## src/rtl/demux_1to8_seq.sv

```systemverilog
// ---------------------------------------------------------------------------
// demux_1to8_seq
//   Sequenced 1-to-8 demultiplexer with registered outputs. A serial word
//   stream is routed onto eight held channels, either by an explicit channel
//   select (manual mode) or by an internal scan counter (auto mode). In auto
//   mode a complete frame is presented with frame_valid and is held until
//   frame_ack, after which scanning restarts at channel 0.
//
//   Optional feature macro: DEMUX_OVF_EN
//     defined   -> adds the sticky overflow flag port 'ovf'
//     undefined -> words arriving while a frame is held are silently dropped
//
// Ports
//   clk         rising-edge clock
//   rst         asynchronous, active-high reset
//   din         input word (WIDTH bits)
//   din_valid   din is written this cycle if accepted
//   sel         target channel in manual mode
//   auto_en     1 = auto-scan, 0 = manual
//   frame_ack   consumer accepts the held frame
//   y           eight channels, channel k = y[k*WIDTH +: WIDTH]
//   frame_valid auto mode: all 8 channels written, frame held
//   cnt         current auto-scan channel index
//   ovf         sticky overflow (DEMUX_OVF_EN only)
// ---------------------------------------------------------------------------
module demux_1to8_seq #(
    parameter int WIDTH = 1
) (
    input  logic               clk,
    input  logic               rst,
    input  logic [WIDTH-1:0]   din,
    input  logic               din_valid,
    input  logic [2:0]         sel,
    input  logic               auto_en,
    input  logic               frame_ack,
    output logic [8*WIDTH-1:0] y,
    output logic               frame_valid,
    output logic [2:0]         cnt
`ifdef DEMUX_OVF_EN
    ,
    output logic               ovf
`endif
);

    typedef enum logic [1:0] {
        IDLE = 2'd0,
        FILL = 2'd1,
        FULL = 2'd2
    } state_t;

    state_t state;

    always_ff @(posedge clk or posedge rst) begin
        if (rst) begin
            state       <= IDLE;
            y           <= '0;
            cnt         <= 3'd0;
            frame_valid <= 1'b0;
`ifdef DEMUX_OVF_EN
            ovf         <= 1'b0;
`endif
        end else begin
            case (state)
                IDLE: begin
                    // The entry cycle into auto mode still honours a manual write.
                    if (din_valid)
                        y[sel*WIDTH +: WIDTH] <= din;
                    if (auto_en) begin
                        state <= FILL;
                        cnt   <= 3'd0;
                    end
                end

                FILL: begin
                    if (!auto_en) begin
                        // Leaving auto mode: a same-cycle word is treated as manual.
                        state       <= IDLE;
                        cnt         <= 3'd0;
                        frame_valid <= 1'b0;
                        if (din_valid)
                            y[sel*WIDTH +: WIDTH] <= din;
                    end else if (din_valid) begin
                        y[cnt*WIDTH +: WIDTH] <= din;
                        if (cnt == 3'd7) begin
                            // Last channel written: hold the frame, scan index restarts.
                            state       <= FULL;
                            frame_valid <= 1'b1;
                            cnt         <= 3'd0;
                        end else begin
                            cnt <= cnt + 3'd1;
                        end
                    end
                end

                FULL: begin
                    if (!auto_en) begin
                        state       <= IDLE;
                        cnt         <= 3'd0;
                        frame_valid <= 1'b0;
                        if (din_valid)
                            y[sel*WIDTH +: WIDTH] <= din;
                    end else if (frame_ack) begin
                        // Ack releases the frame; a word in the same cycle starts
                        // the next frame at channel 0.
                        state       <= FILL;
                        frame_valid <= 1'b0;
                        if (din_valid) begin
                            y[WIDTH-1:0] <= din;
                            cnt          <= 3'd1;
                        end else begin
                            cnt <= 3'd0;
                        end
                    end else if (din_valid) begin
                        // Frame is frozen; the word is dropped.
`ifdef DEMUX_OVF_EN
                        ovf <= 1'b1;
`endif
                    end
                end

                default: begin
                    state       <= IDLE;
                    cnt         <= 3'd0;
                    frame_valid <= 1'b0;
                end
            endcase
        end
    end

endmodule

```

## config.mk

```make
export PLATFORM = ihp-sg13g2
export DESIGN_NAME = demux_1to8_seq
export DESIGN_NICKNAME = d
export VERILOG_FILES = /design/src/rtl/demux_1to8_seq.sv
export SDC_FILE = /design/constraint.sdc
export NUM_CORES = 1
export LEC_CHECK = 0
export BUFFER_PORTS_ARGS = -buffer_cell sg13g2_buf_2
export CORE_AREA = 25 25 88 91
export DETAILED_ROUTE_END_ITERATION = 10
export DIE_AREA = 0 0 113 116
export PLACE_DENSITY = 0.77
export SYNTH_ARGS = -nofsm -noshare
export SYNTH_HDL_FRONTEND = slang
export SYNTH_SLANG_ARGS = --single-unit
export TNS_END_PERCENT = 1
```

## constraint.sdc

```tcl
create_clock -name clk -period 1.17 [get_ports clk]
set_input_delay 0 -clock clk [delete_from_list [all_inputs] [get_ports clk]]
set_output_delay 0 -clock clk [all_outputs]
set_load 0.02 [all_outputs]
```

## ihp-sg13g2_excerpts/config.mk

```make
# From ihp-sg13g2/config.mk (excerpt)
# The design's config.mk overrides what is set with ?=.
export DONT_USE_CELLS += \
sg13g2_lgcp_1 \
sg13g2_sighold \
sg13g2_slgcp_1 \
sg13g2_dfrbp_2
export IO_PLACER_V ?= Metal2
export IO_PLACER_H ?= Metal3
export CORE_MARGIN ?= 17.5
export PLACE_DENSITY ?= 0.65
export MIN_ROUTING_LAYER    ?= Metal2
export MAX_ROUTING_LAYER    ?= Metal5
```

## ihp-sg13g2_excerpts/tech.lef

```lef
# From ihp-sg13g2/lef/sg13g2_tech.lef (excerpt)
LAYER Metal2
  TYPE ROUTING ;
  DIRECTION VERTICAL ;
  PITCH 0.48 ;
  WIDTH 0.20 ;
END Metal2
LAYER Metal3
  TYPE ROUTING ;
  DIRECTION HORIZONTAL ;
  PITCH 0.42 ;
  WIDTH 0.20 ;
END Metal3
LAYER Metal4
  TYPE ROUTING ;
  DIRECTION VERTICAL ;
  PITCH 0.48 ;
  WIDTH 0.20 ;
END Metal4
LAYER Metal5
  TYPE ROUTING ;
  DIRECTION HORIZONTAL ;
  PITCH 0.42 ;
  WIDTH 0.20 ;
END Metal5
# From ihp-sg13g2/lef/sg13g2_stdcell.lef (excerpt)
SITE CoreSite
  CLASS CORE ;
  SIZE 0.48 BY 3.78 ;
END CoreSite
```

## ihp-sg13g2_excerpts/setRC.tcl

```tcl
# From ihp-sg13g2/setRC.tcl (excerpt)
# kohm/um and pF/um, for estimates until the routed wires are extracted.
set_layer_rc -layer Metal2 -resistance 2.53519E-03 -capacitance 1.69121E-04
set_layer_rc -layer Metal3 -resistance 1.54329E-03 -capacitance 1.82832E-04
set_layer_rc -layer Metal4 -resistance 6.31424E-04 -capacitance 1.66454E-04
set_layer_rc -layer Metal5 -resistance 6.84051E-04 -capacitance 8.57431E-05
set_wire_rc -signal -resistance 2.07259E-03 -capacitance 1.73072E-04
set_wire_rc -clock -resistance 2.48603E-03 -capacitance 1.44812E-04
```

## ihp-sg13g2_excerpts/cells.lib

```liberty
/* Parts of the Liberty data used for synthesis and timing (excerpt, values as in the source).
   Cells: for some kinds of gate, the type with the most total area after synthesis (run 1). It also
   covers part of the worst setup path after synthesis (run 1). Some of that path's arcs have their
   delay table, in full. The other tables are samples, cut to their first index points. Everything
   else is left out. */
/* ihp-sg13g2/lib/sg13g2_stdcell_typ_1p20V_25C.lib */
library (sg13g2_stdcell_typ_1p20V_25C) {
  delay_model : table_lookup;
  capacitive_load_unit (1,pf);
  leakage_power_unit : "1pW";
  time_unit : "1ns";
  voltage_unit : "1V";
  nom_temperature : 25;
  nom_voltage : 1.2;
  operating_conditions (sg13g2_stdcell_typ_1p20V_25C) {
    process : 1;
    temperature : 25;
    voltage : 1.2;
  }
  power_lut_template (POWER_7x7ds1) {
    variable_1 : input_transition_time;
    variable_2 : total_output_net_capacitance;
  }
  lu_table_template (TIMING_DELAY_7x7ds1) {
    variable_1 : input_net_transition;
    variable_2 : total_output_net_capacitance;
  }
  power_lut_template (passive_POWER_7x1ds1) {
    variable_1 : input_transition_time;
  }
  cell (sg13g2_buf_4) {
    area : 14.5152;
    pin (X) {
      direction : "output";
      function : "A";
      timing () {
        related_pin : "A";
        timing_sense : positive_unate;
        timing_type : combinational;
        cell_rise (TIMING_DELAY_7x7ds1) {
          index_1 ("0.0186, 0.0966, 0.174, 0.3294, 0.6408, 1.263, 2.5074");
          index_2 ("0.001, 0.0936, 0.156, 0.2592, 0.432, 0.72, 1.2");
          values ( \
            "0.0708627, 0.146472, 0.190494, 0.262318, 0.382614, 0.582578, 0.915767", \
            "0.112562, 0.189354, 0.233147, 0.305124, 0.425221, 0.625319, 0.958699", \
            "0.142069, 0.221334, 0.264958, 0.336668, 0.456993, 0.657009, 0.989728", \
            "0.186016, 0.270647, 0.313167, 0.384914, 0.504516, 0.704125, 1.03711", \
            "0.250398, 0.343617, 0.387176, 0.458528, 0.576566, 0.774763, 1.10751", \
            "0.343592, 0.452729, 0.497676, 0.567669, 0.685707, 0.882699, 1.21466", \
            "0.476174, 0.609273, 0.659483, 0.731131, 0.84833, 1.04444, 1.3752" \
          );
        }
      }
    }
    pin (A) {
      direction : "input";
      capacitance : 0.00370215;
      rise_capacitance : 0.0038592;
      fall_capacitance : 0.00354511;
    }
  }
  cell (sg13g2_dfrbpq_1) {
    area : 48.9888;
    cell_leakage_power : 510.516;
    pin (Q) {
      direction : "output";
      function : "IQ";
    }
    pin (CLK) {
      direction : "input";
      capacitance : 0.00276968;
      rise_capacitance : 0.00296935;
      fall_capacitance : 0.00253673;
      internal_power () {
        rise_power (passive_POWER_7x1ds1) {
          index_1 ("0.0186, 0.0966");
          values ( \
            "0.0110468, 0.0106605" \
          );
        }
      }
    }
    pin (D) {
      direction : "input";
      capacitance : 0.00141962;
      rise_capacitance : 0.00140953;
      fall_capacitance : 0.00142972;
    }
    pin (RESET_B) {
      direction : "input";
      capacitance : 0.00508666;
      rise_capacitance : 0.00509659;
      fall_capacitance : 0.00507838;
    }
    ff (IQ,IQN) {
      clear : "RESET_B'";
      clocked_on : "CLK";
      next_state : "D";
    }
  }
  cell (sg13g2_mux2_1) {
    area : 18.144;
    cell_leakage_power : 246.339;
    pin (X) {
      direction : "output";
      function : "(!S*A0)+(S*A1)";
    }
    pin (A0) {
      direction : "input";
      capacitance : 0.00278055;
      rise_capacitance : 0.00282301;
      fall_capacitance : 0.00273808;
    }
    pin (A1) {
      direction : "input";
      capacitance : 0.00288461;
      rise_capacitance : 0.0029269;
      fall_capacitance : 0.00284232;
    }
    pin (S) {
      direction : "input";
      capacitance : 0.00505031;
      rise_capacitance : 0.00509659;
      fall_capacitance : 0.00500403;
    }
  }
  cell (sg13g2_nand2b_1) {
    area : 9.072;
    pin (Y) {
      direction : "output";
      function : "!(!A_N*B)";
      timing () {
        related_pin : "B";
        timing_sense : negative_unate;
        timing_type : combinational;
        cell_fall (TIMING_DELAY_7x7ds1) {
          index_1 ("0.0186, 0.0966, 0.174, 0.3294, 0.6408, 1.263, 2.5074");
          index_2 ("0.001, 0.0234, 0.039, 0.0648, 0.108, 0.18, 0.3");
          values ( \
            "0.0378554, 0.132506, 0.196462, 0.302053, 0.478916, 0.773413, 1.26427", \
            "0.0611691, 0.167966, 0.232847, 0.338875, 0.515902, 0.81089, 1.30158", \
            "0.0754259, 0.198831, 0.266945, 0.37446, 0.551809, 0.846785, 1.33795", \
            "0.0940075, 0.24977, 0.326231, 0.441276, 0.622631, 0.918241, 1.40941", \
            "0.118875, 0.329258, 0.423382, 0.556032, 0.754215, 1.0608, 1.55492", \
            "0.15409, 0.447406, 0.570418, 0.737968, 0.97323, 1.31611, 1.83709", \
            "0.205912, 0.609021, 0.783527, 1.00924, 1.31097, 1.72908, 2.32408" \
          );
        }
      }
    }
    pin (A_N) {
      direction : "input";
      capacitance : 0.00224218;
      rise_capacitance : 0.0022721;
      fall_capacitance : 0.00221226;
    }
    pin (B) {
      direction : "input";
      capacitance : 0.00302537;
      rise_capacitance : 0.00314371;
      fall_capacitance : 0.00290704;
    }
  }
  cell (sg13g2_o21ai_1) {
    area : 9.072;
    cell_leakage_power : 126.64;
    pin (Y) {
      direction : "output";
      function : "!((A1+A2)*B1)";
      internal_power () {
        related_pin : "B1";
        rise_power (POWER_7x7ds1) {
          index_1 ("0.0186, 0.0966, 0.174");
          index_2 ("0.001, 0.0234");
          values ( \
            "0.00172614, 0.00224959", \
            "0.00156982, 0.00200902", \
            "0.00172095, 0.00186158" \
          );
        }
      }
    }
    pin (A1) {
      direction : "input";
      capacitance : 0.00337155;
      rise_capacitance : 0.00346418;
      fall_capacitance : 0.00327892;
    }
    pin (A2) {
      direction : "input";
      capacitance : 0.0033406;
      rise_capacitance : 0.00352754;
      fall_capacitance : 0.00315366;
    }
    pin (B1) {
      direction : "input";
      capacitance : 0.00320963;
      rise_capacitance : 0.00329962;
      fall_capacitance : 0.00311964;
    }
  }
}
```

The excerpt's cells in the synthesized netlist (run 1)
Instances and area: dfrbpq_1 (number 14, area of all instances 685.8 um^2); o21ai_1 (number 19, area of all instances 172.4 um^2); mux2_1 (number 8, area of all instances 145.2 um^2); nand2b_1 (number 8, area of all instances 72.6 um^2); buf_4 (number 4, area of all instances 58.1 um^2); types not in the excerpt (21) (number 71, area of all instances 669.3 um^2); all cells (number 124, area of all instances 1803.3 um^2).

Cell delays on the worst setup path before layout (run 1)
OpenSTA, ideal clock, no wires.

Path kind: register to register. Launch clock arrival: 0.0000 ns.

Arc by arc: dfrbpq_1 (timing arc CLK to Q, edges rise to rise, input transition 0.0000 ns, output load 0.0269 pF, arc delay 0.2221 ns, output arrival 0.2221 ns); buf_4 (timing arc A to X, edges rise to rise, input transition 0.1170 ns, output load 0.0322 pF, arc delay 0.1465 ns, output arrival 0.3686 ns); nand2b_1 (timing arc B to Y, edges rise to fall, input transition 0.0522 ns, output load 0.0108 pF, arc delay 0.0918 ns, output arrival 0.4604 ns); or3_2 (timing arc C to X, edges fall to fall, input transition 0.0780 ns, output load 0.0030 pF, arc delay 0.1739 ns, output arrival 0.6343 ns); a21oi_1 (timing arc A1 to Y, edges fall to rise, input transition 0.0419 ns, output load 0.0051 pF, arc delay 0.0791 ns, output arrival 0.7134 ns); mux2_1 (timing arc S to X, edges rise to fall, input transition 0.0771 ns, output load 0.0014 pF, arc delay 0.1649 ns, output arrival 0.8783 ns).

Arrival: 0.8783 ns. Required time: 1.0479 ns. Setup slack: 0.1697 ns.

==> results of run 1 <==
-- logic make-up after synthesis --
| kind of cell | synth area share, % |
|---|---|
| multiplexers | 8.05 |
| AO/OA/AOI/OAI | 17.8 |
| flip-flops | 38.0 |
| XOR/XNOR | 0.805 |
| buffers and inverters | 8.45 |
| AND/OR/NAND/NOR | 26.9 |
-- routing by layer --
metal	track usage, %	up-vias	routed length, µm
Metal5	0	-	0
Metal4	0.457	0	264
Metal3	6.02	55	1640
Metal2	11.1	467	2010
Metal1	-	503	-
-- layout by cell type, fill, tap and decap left out, drive strengths merged, types with 5 or more instances in the layout --
| master | netlist | routed |
|---|---|---|
| dfrbpq | 14 | 14 |
| a22oi | 5 | 5 |
| nor2 | 8 | 8 |
| o21ai | 19 | 19 |
| nand2 | 10 | 10 |
| nand2b | 8 | 8 |
| inv | 7 | 7 |
| a21oi | 9 | 9 |
| mux2 | 8 | 8 |
| nor3 | 7 | 7 |
| buf | 7 | 35 |
| nor2b | 5 | 5 |
-- worst paths after layout --
path | endpoint | cells past startpoint | slack [ns] | from
worst max-delay path | state[0] | 6 | 0.09 | state[1]
worst min-delay path | cnt[0] | 3 | 0.07 | auto_en
worst max register to register | state[0] | 6 | 0.09 | state[1]
worst min register to register | frame_valid | 2 | 0.32 | frame_valid
max in group asynchronous | y[2] | 3 | 0.70 | rst
min in group asynchronous | frame_valid | 2 | 0.19 | rst
-- power groups by stage --
| stage | combinational [mW] | clock (mW) | sequential [mW] |
|---|---|---|---|
| floorplan | 0.286 | 0 | 0.988 |
| global placement | 0.512 | 0 | 0.918 |
| detailed placement | 0.528 | 0 | 0.923 |
| CTS | 0.530 | 0.152 | 0.908 |
| global route | 0.580 | 0.173 | 0.923 |
| finish | 0.529 | 0.144 | 0.907 |
-- stage by stage --
step                      total power, mW  setup slack (ns)
after floorplan                      1.27             0.170
after global placement               1.43             0.188
after detailed placement             1.45             0.138
after CTS                            1.59             0.114
after global routing                 1.68           0.00994
final                                1.58            0.0945
-- worst max-delay path: cells and delay by family (launching register included) --
kind                   cells  cell delay [ns]
and+or+nand+nor            2             0.30
AOI/OAI and AO/OA          3             0.29
DFF                        1             0.20
buffers and inverters      1             0.17
-- sequential cells by signal (all words and copies together), names as in the netlist --
register / count
y: 8
frame_valid: 1
cnt: 3
state: 2
-- what timing repair did --
| action | CTS | global route |
|---|---|---|
| resized for setup | 0 | 1 |
| endpoints found under the setup margin | 0 | 1 |
| hold buffers | 0 | 0 |
-- area by class of cell --
type,instances,share of cell area (%)
multi-input cells,96,48.6
flip-flops and latches,14,34.6
repair buffers,32,13.5
inverters,7,1.92
clock buffers,3,1.37
==> impl_metrics.toml, run 1 <==
[placed_design]
hpwl_um = 3230
placed_cells = 149
io_buffers = 20
place.gp.congestion = 0.509
placed_cell_area_mm2 = 0.00196

[die]
initial_core_util_pct = 45.0
core_mm2 = 0.00401
taps = 0
ioPinCount = 21
die_w_um = 113
die-area_mm2 = 0.0131
die_height_um = 116
core.rowCount = 17

[layout]
final_util_pct = 49.5
drive_above_1_share_pct = 18.4
fin_nets = 163
fillerInstances = 250
multi_input_area_um2 = 965
diodes = 0
fin_cells = 152
finish.instance_area_mm2 = 0.00199
area_delta_synth_final_pct = 10.2
seqCellArea_um2 = 688

[logic_synthesis]
synth_area_mm2 = 0.00180
synth-seq-area-share_pct = 38.0
yosysTopAreaCell = "dfrbpq_1"
yosys.area.top_type_share_pct = 38.0
synth_cells = 124
syn_nets = 133
synth_area_leaders = "dfrbpq_1 38%, o21ai_1 9.6%, mux2_1 8.0%"
yosysMostFrequentCell = "o21ai_1"
yosysWarningCount = 1
synth_flop_cell = "dfrbpq_1"
ys_ff_latch = 14
syn_area_per_cell_um2 = 14.5
synthTopCellsByCount = "19 x o21ai_1, 14 x dfrbpq_1, 10 x nand2_1, 9 x a21oi_1"
synthDistinctLibCells = 26

[power]
comb_power_share_pct = 33.5
p_seq_share_pct = 57.4
switchingPower_mw = 0.455
sw_frac_of_total_pct = 28.8
power.leakage_nw = 133
internal_power_mw = 1.12
ir_drop_v = 0.00598
clkPwrFrac_pct = 9.1
cellPowerDensity_mw_per_mm2 = 795

[route]
ant_nets = 0
detail_route.vias_per_cell = 6.74
routed-via-count = 1025
remaining_drc_errors = 0
drt-pass1-iter-count = 4
totalWireLength_um = 3920
wire_per_inst_um = 25.8
drt_iter0_markers = 140

[global_routing]
overflow = 0
grt_pass1_vias = 964
antenna_found_initial = 0
grt_max_degree = 9
grt_use_total_pct = 4.25
grt_pass1_wl_um = 6260

[worst_setup_path]
crit_fanout = 8
max_stage_delay_ns = 0.21
crit_type = "reg2reg"
slowest_stage = "nor2b_1"
crit_chain = "buf_1, nor2b_1, a22oi_1, o21ai_1, nand2_1, o21ai_1"
crit_path_end_kind = "flop"
cp.arrival_ns = 1.12
crit_top_cell = "o21ai_1"
crit_path_start_kind = "flop"
required_ns = 1.22

[sta]
max-slew-margin-rel_pct = 90.5
setup_viol_count_final = 0
fmax_mhz = 930
rsz0062_at_grt = "no"
worst_pin_slew_ns = 0.239
hold_violations = 0
finClkSkew_ns = 0.00494
drv_fanout = 0
post-route-period-util_pct = 91.9
min_period_ns = 1.08
tns_ns = 0
holdWs_ns = 0.0654
drv_slew = 0

[clock_network]
clock-sinks = 14
clk_latency_ns = 0.18
cts_buffers = 3
cts_setup_buffers = 0
clock-root-buffer = "buf_2"
cts_htree_levels = 1
clk_pin_slew_ns = 0.07
cts_tree = "done"
cts_max_path_buffers = 2

[outcome]
status = "finished clean"

[hold_path]
hp-class = "in2reg"

[flow_run]
drv_cap = 0
No activity file was read; power rests on OpenSTA's default activity.
==> run 2, diff against run 1 <==
--- a/config.mk
+++ b/config.mk
@@ -5,11 +5,11 @@
 export SDC_FILE = /design/constraint.sdc
 export NUM_CORES = 1
 export LEC_CHECK = 0
-export BUFFER_PORTS_ARGS = -buffer_cell sg13g2_buf_2
 export CORE_AREA = 25 25 88 91
 export DETAILED_ROUTE_END_ITERATION = 10
 export DIE_AREA = 0 0 113 116
-export PLACE_DENSITY = 0.77
+export DONT_BUFFER_PORTS = 1
+export PLACE_DENSITY = 0.66
 export SYNTH_ARGS = -nofsm -noshare
 export SYNTH_HDL_FRONTEND = slang
 export SYNTH_SLANG_ARGS = --single-unit
==> impl_metrics.toml, run 2 (synthesis results as in run 1) <==
[outcome]
status = "finished clean"

[layout]
mostFrequentLayoutCell = "o21ai_1"
top_regs = "y: 8 flops, cnt: 3 flops, state: 2 flops"
final_util_pct = 46.1
area_delta_synth_final_pct = 2.51
layout_common_cells = "19 x o21ai_1, 13 x dfrbpq_1, 10 x nand2_1"
finish.instance_area_mm2 = 0.00185
fin_cells = 134
fin_nets = 145
largest_reg_flops = 8
drive_above_1_share_pct = 8.21
largest_register = "y"
diodes = 0

[worst_setup_path]
crit_path_start_kind = "flop"
required_ns = 1.22
crit_type = "reg2reg"
crit_path_end_kind = "flop"
cp.arrival_ns = 1.10
crit_fanout = 6

[placed_design]
place.gp.congestion = 0.517
io_buffers = 0
dpl_worst_slack_ns = 0.0814
placed_cell_area_mm2 = 0.00177
hpwl_um = 2820
placed_cells = 128

[sta]
setup_viol_count_final = 0
rsz0062_at_grt = "no"
tns_ns = 0
max-slew-margin-rel_pct = 91.0
final.setup.worst_slack_ns = 0.116
fmax_mhz = 949
drv_fanout = 0
drv_slew = 0
holdWs_ns = 0.0155
post-route-period-util_pct = 90.1
hold_violations = 0
min_period_ns = 1.05
finClkSkew_ns = 0.00562
worst_pin_slew_ns = 0.227

[clock_network]
clock-sinks = 14
cts_max_path_buffers = 2
cts_buffers = 3
cts_tree = "done"
clock-root-buffer = "buf_2"
clk_pin_slew_ns = 0.08
clk_latency_ns = 0.17
cts_htree_levels = 1

[power]
p_total_mw = 1.48
clkPwrFrac_pct = 9.7
cellPowerDensity_mw_per_mm2 = 799
comb_power_share_pct = 22.3
internal_power_mw = 1.06
ir_drop_v = 0.00604
p_seq_share_pct = 67.9
switchingPower_mw = 0.416
sw_frac_of_total_pct = 28.2
power.leakage_nw = 142

[die]
die_w_um = 113
die_height_um = 116
core_mm2 = 0.00401
core.rowCount = 17
ioPinCount = 21
initial_core_util_pct = 45.0
taps = 0
die-area_mm2 = 0.0131

[global_routing]
metal2_usage_pct = 9.67
grt_use_total_pct = 3.88
grt_pass1_vias = 924
overflow = 0
grt_pass1_wl_um = 5770
use_metal3_pct = 5.82
antenna_found_initial = 0
grt_use_metal4_pct = 0.457
top_usage_layer = "Metal2"
grt_max_degree = 12

[route]
ant_nets = 0
remaining_drc_errors = 0
wire_per_inst_um = 26.6
totalWireLength_um = 3570
detail_route.vias_per_cell = 6.84
drt-pass1-iter-count = 4
drt_iter0_markers = 109
routed-via-count = 916

[flow_run]
drv_cap = 0

[hold_path]
hp-class = "in2reg"
-- run 2: changes by cell type in the layout (fill, tap and decap cells not counted) --
cell           change
dlygate4sd3_1      +2
buf_4              +1
buf_2             -18
buf_1              -3
-- run 2: path summary, 6_finish.rpt --
kind | start | to | slack [ns] | cells after the start
worst max-delay path | state[0] | cnt[2] | 0.12 | 6
worst min-delay path | frame_ack | state[0] | 0.02 | 2
worst max register to register | state[0] | cnt[2] | 0.12 | 6
worst min register to register | state[0] | state[0] | 0.33 | 2
max in group asynchronous | rst | y[6] | 0.78 | 2
min in group asynchronous | rst | y[3] | 0.09 | 1
-- run 2: cell type report --
cell class / count / area [µm²]
multi-input combinational: 96 / 965
fill: 245 / 2160
inverter: 7 / 38.1
sequential: 14 / 688
clock buffer: 3 / 27.2
timing repair buffer: 14 / 131
-- run 2: per-layer routing --
layer | part of all wire [%] | wire length [µm] | up-vias
Metal1 | - | - | 465
Metal2 | 52 | 1850 | 419
Metal3 | 44 | 1550 | 32
Metal4 | 4.5 | 160 | 0
Metal5 | 0 | 0 | -
-- run 2: what timing repair did --
item | in CTS | in global routing
hold endpoints to repair | 10 | 0
setup buffers | 0 | 1
endpoints found under the setup margin | 0 | 8
gates resized for setup | 0 | 2
hold buffers | 2 | 0
-- run 2: worst max-delay path, cell delays in order (launching register included) --
cell      delay (ns)
dfrbpq_2        0.23
buf_1           0.10
buf_1           0.14
nor3_1          0.07
a21o_1          0.15
or2_2           0.16
o21ai_1         0.09
-- run 2: power groups by stage --
| stage | Sequential (mW) | Combinational (mW) | Clock [mW] |
|---|---|---|---|
| after global routing | 1.03 | 0.369 | 0.170 |
| after global placement | 1.03 | 0.309 | 0 |
| after CTS | 1.02 | 0.324 | 0.148 |
| after floorplan | 0.988 | 0.286 | 0 |
| final | 1.00 | 0.330 | 0.144 |
| after detailed placement | 1.03 | 0.312 | 0 |
==> run 3, diff against run 2 <==
--- a/config.mk
+++ b/config.mk
@@ -5,11 +5,11 @@
 export SDC_FILE = /design/constraint.sdc
 export NUM_CORES = 1
 export LEC_CHECK = 0
+export BUFFER_PORTS_ARGS = -buffer_cell sg13g2_buf_2
 export CORE_AREA = 25 25 88 91
 export DETAILED_ROUTE_END_ITERATION = 10
 export DIE_AREA = 0 0 113 116
-export DONT_BUFFER_PORTS = 1
-export PLACE_DENSITY = 0.66
+export PLACE_DENSITY = 0.73
 export SYNTH_ARGS = -nofsm -noshare
 export SYNTH_HDL_FRONTEND = slang
 export SYNTH_SLANG_ARGS = --single-unit
==> impl_metrics.toml, run 3 (synthesis results as in run 1) <==
[placed_design]
hpwl_um = 3150
place.gp.congestion = 0.519
io_buffers = 20

[die]
core.rowCount = 17
core_mm2 = 0.00401
initial_core_util_pct = 45.0
taps = 0
die_height_um = 116
die-area_mm2 = 0.0131
die_w_um = 113
ioPinCount = 21

[sta]
drv_fanout = 0
tns_ns = 0
drv_slew = 0
hold_violations = 0
finClkSkew_ns = 0.00330
fmax_mhz = 917
worst_pin_slew_ns = 0.250
rsz0062_at_grt = "no"
setup_viol_count_final = 0
post-route-period-util_pct = 93.3
max-slew-margin-rel_pct = 90.0
min_period_ns = 1.09

[hold_path]
hp-class = "in2reg"

[worst_setup_path]
crit_path_start_kind = "flop"
crit_chain = "nand3b_1, buf_2, nand2b_1, and2_1, a22oi_1, nor2_1"
cp_top_family = "simple AND/OR/NAND/NOR gates"
crit_path_end_kind = "flop"
crit_type = "reg2reg"
cp.arrival_ns = 1.16
slowest_stage = "dfrbpq_1"
required_ns = 1.24
max_stage_delay_ns = 0.22
crit_fanout = 6
path_buf_inv = 1

[route]
routed-via-count = 989
ant_nets = 0
drt_iter0_markers = 82
wire_per_inst_um = 25.1
remaining_drc_errors = 0
drt-pass1-iter-count = 4
detail_route.vias_per_cell = 6.55
totalWireLength_um = 3790

[power]
ir_drop_v = 0.00435
sw_frac_of_total_pct = 28.6
clkPwrFrac_pct = 9.1
power.leakage_nw = 133
cellPowerDensity_mw_per_mm2 = 794
switchingPower_mw = 0.451
p_seq_share_pct = 57.5
comb_power_share_pct = 33.4
p_total_mw = 1.58
internal_power_mw = 1.13

[global_routing]
grt_pass1_vias = 997
grt_max_degree = 9
antenna_found_initial = 0
grt_pass1_wl_um = 6020
grt_use_total_pct = 4.02
overflow = 0

[clock_network]
cts_buffers = 3
cts_htree_levels = 1
clock-sinks = 14
cts_tree = "done"
cts_hold_buf = 0
cts_max_path_buffers = 2
clk_pin_slew_ns = 0.08
clock-root-buffer = "buf_2"
clk_latency_ns = 0.17

[layout]
fin_nets = 162
drive_above_1_share_pct = 21.2
largest_register = "y"
layout_common_cells = "26 x buf_2, 19 x o21ai_1, 13 x dfrbpq_1"
mostFrequentLayoutCell = "buf_2"
fillerInstances = 250
diodes = 0
largest_reg_flops = 8
area_delta_synth_final_pct = 10.3
top_regs = "y: 8 flops, cnt: 3 flops, state: 2 flops"

[outcome]
status = "finished clean"

[flow_run]
drv_cap = 0
run 3: cell count changes in the layout (fill, tap and decap cells not counted), sizes merged:
cell and delta:
buf +19, dlygate4sd3 -2
run 3: repair_timing:
| item | CTS | global route |
|---|---|---|
| endpoints found under the setup margin | 0 | 4 |
| gates resized for setup | 0 | 4 |
| setup buffers | 0 | 0 |
run 3: final timing paths:
path | startpoint | endpoint | slack (ns) | depth (start not counted)
worst max-delay path | state[1] | state[1] | 0.08 | 6
worst min-delay path | frame_ack | state[0] | 0.07 | 3
min in group asynchronous | rst | state[0] | 0.20 | 2
max in group asynchronous | rst | y[6] | 0.78 | 3
worst min register to register | y[6] | y[6] | 0.33 | 1
worst max register to register | state[1] | state[1] | 0.08 | 6
run 3: per-layer routing:
layer,share of wire (%),routed length [µm],up-vias,track usage [%]
Metal1,-,-,505,-
Metal2,53,2000,451,10.4
Metal3,43,1630,33,6.05
Metal4,4.1,154,0,0.105
Metal5,0,0,-,0
run 3: worst register-to-register path: stages (launching register included):
cell	delay, ns
dfrbpq_1	0.22
nand3b_1	0.18
buf_2	0.14
nand2b_1	0.14
and2_1	0.13
a22oi_1	0.11
nor2_1	0.06
run 3: metrics by stage:
stage	instance area [µm²]	std cells	utilization [%]	worst slack (ns)	hold WS (ns)
3_3_place_gp	1950	148	48.7	0.143	0.262
5_1_grt	1990	151	49.6	0.00586	0.0823
3_5_place_dp	1950	148	48.7	0.0666	0.263
4_1_cts	1980	151	49.4	0.0577	0.0957
2_1_floorplan	1800	124	-	0.170	0.170
6_report	1990	151	49.6	0.0790	0.0712
run 3: layout make-up:
type                       count  area, µm²  area share [%]
timing repair buffer          31        267            13.4
sequential                    14        688            34.6
multi-input combinational     96        969            48.7
inverter                       7       38.1            1.92
clock buffer                   3       27.2            1.37
run 3: power by group through the flow:
stage	Sequential [mW]	Clock, mW	Combinational, mW
2_1_floorplan	0.988	0	0.286
3_3_place_gp	0.917	0	0.513
3_5_place_dp	0.923	0	0.528
4_1_cts	0.909	0.148	0.529
5_1_grt	0.925	0.165	0.576
6_report	0.908	0.143	0.528
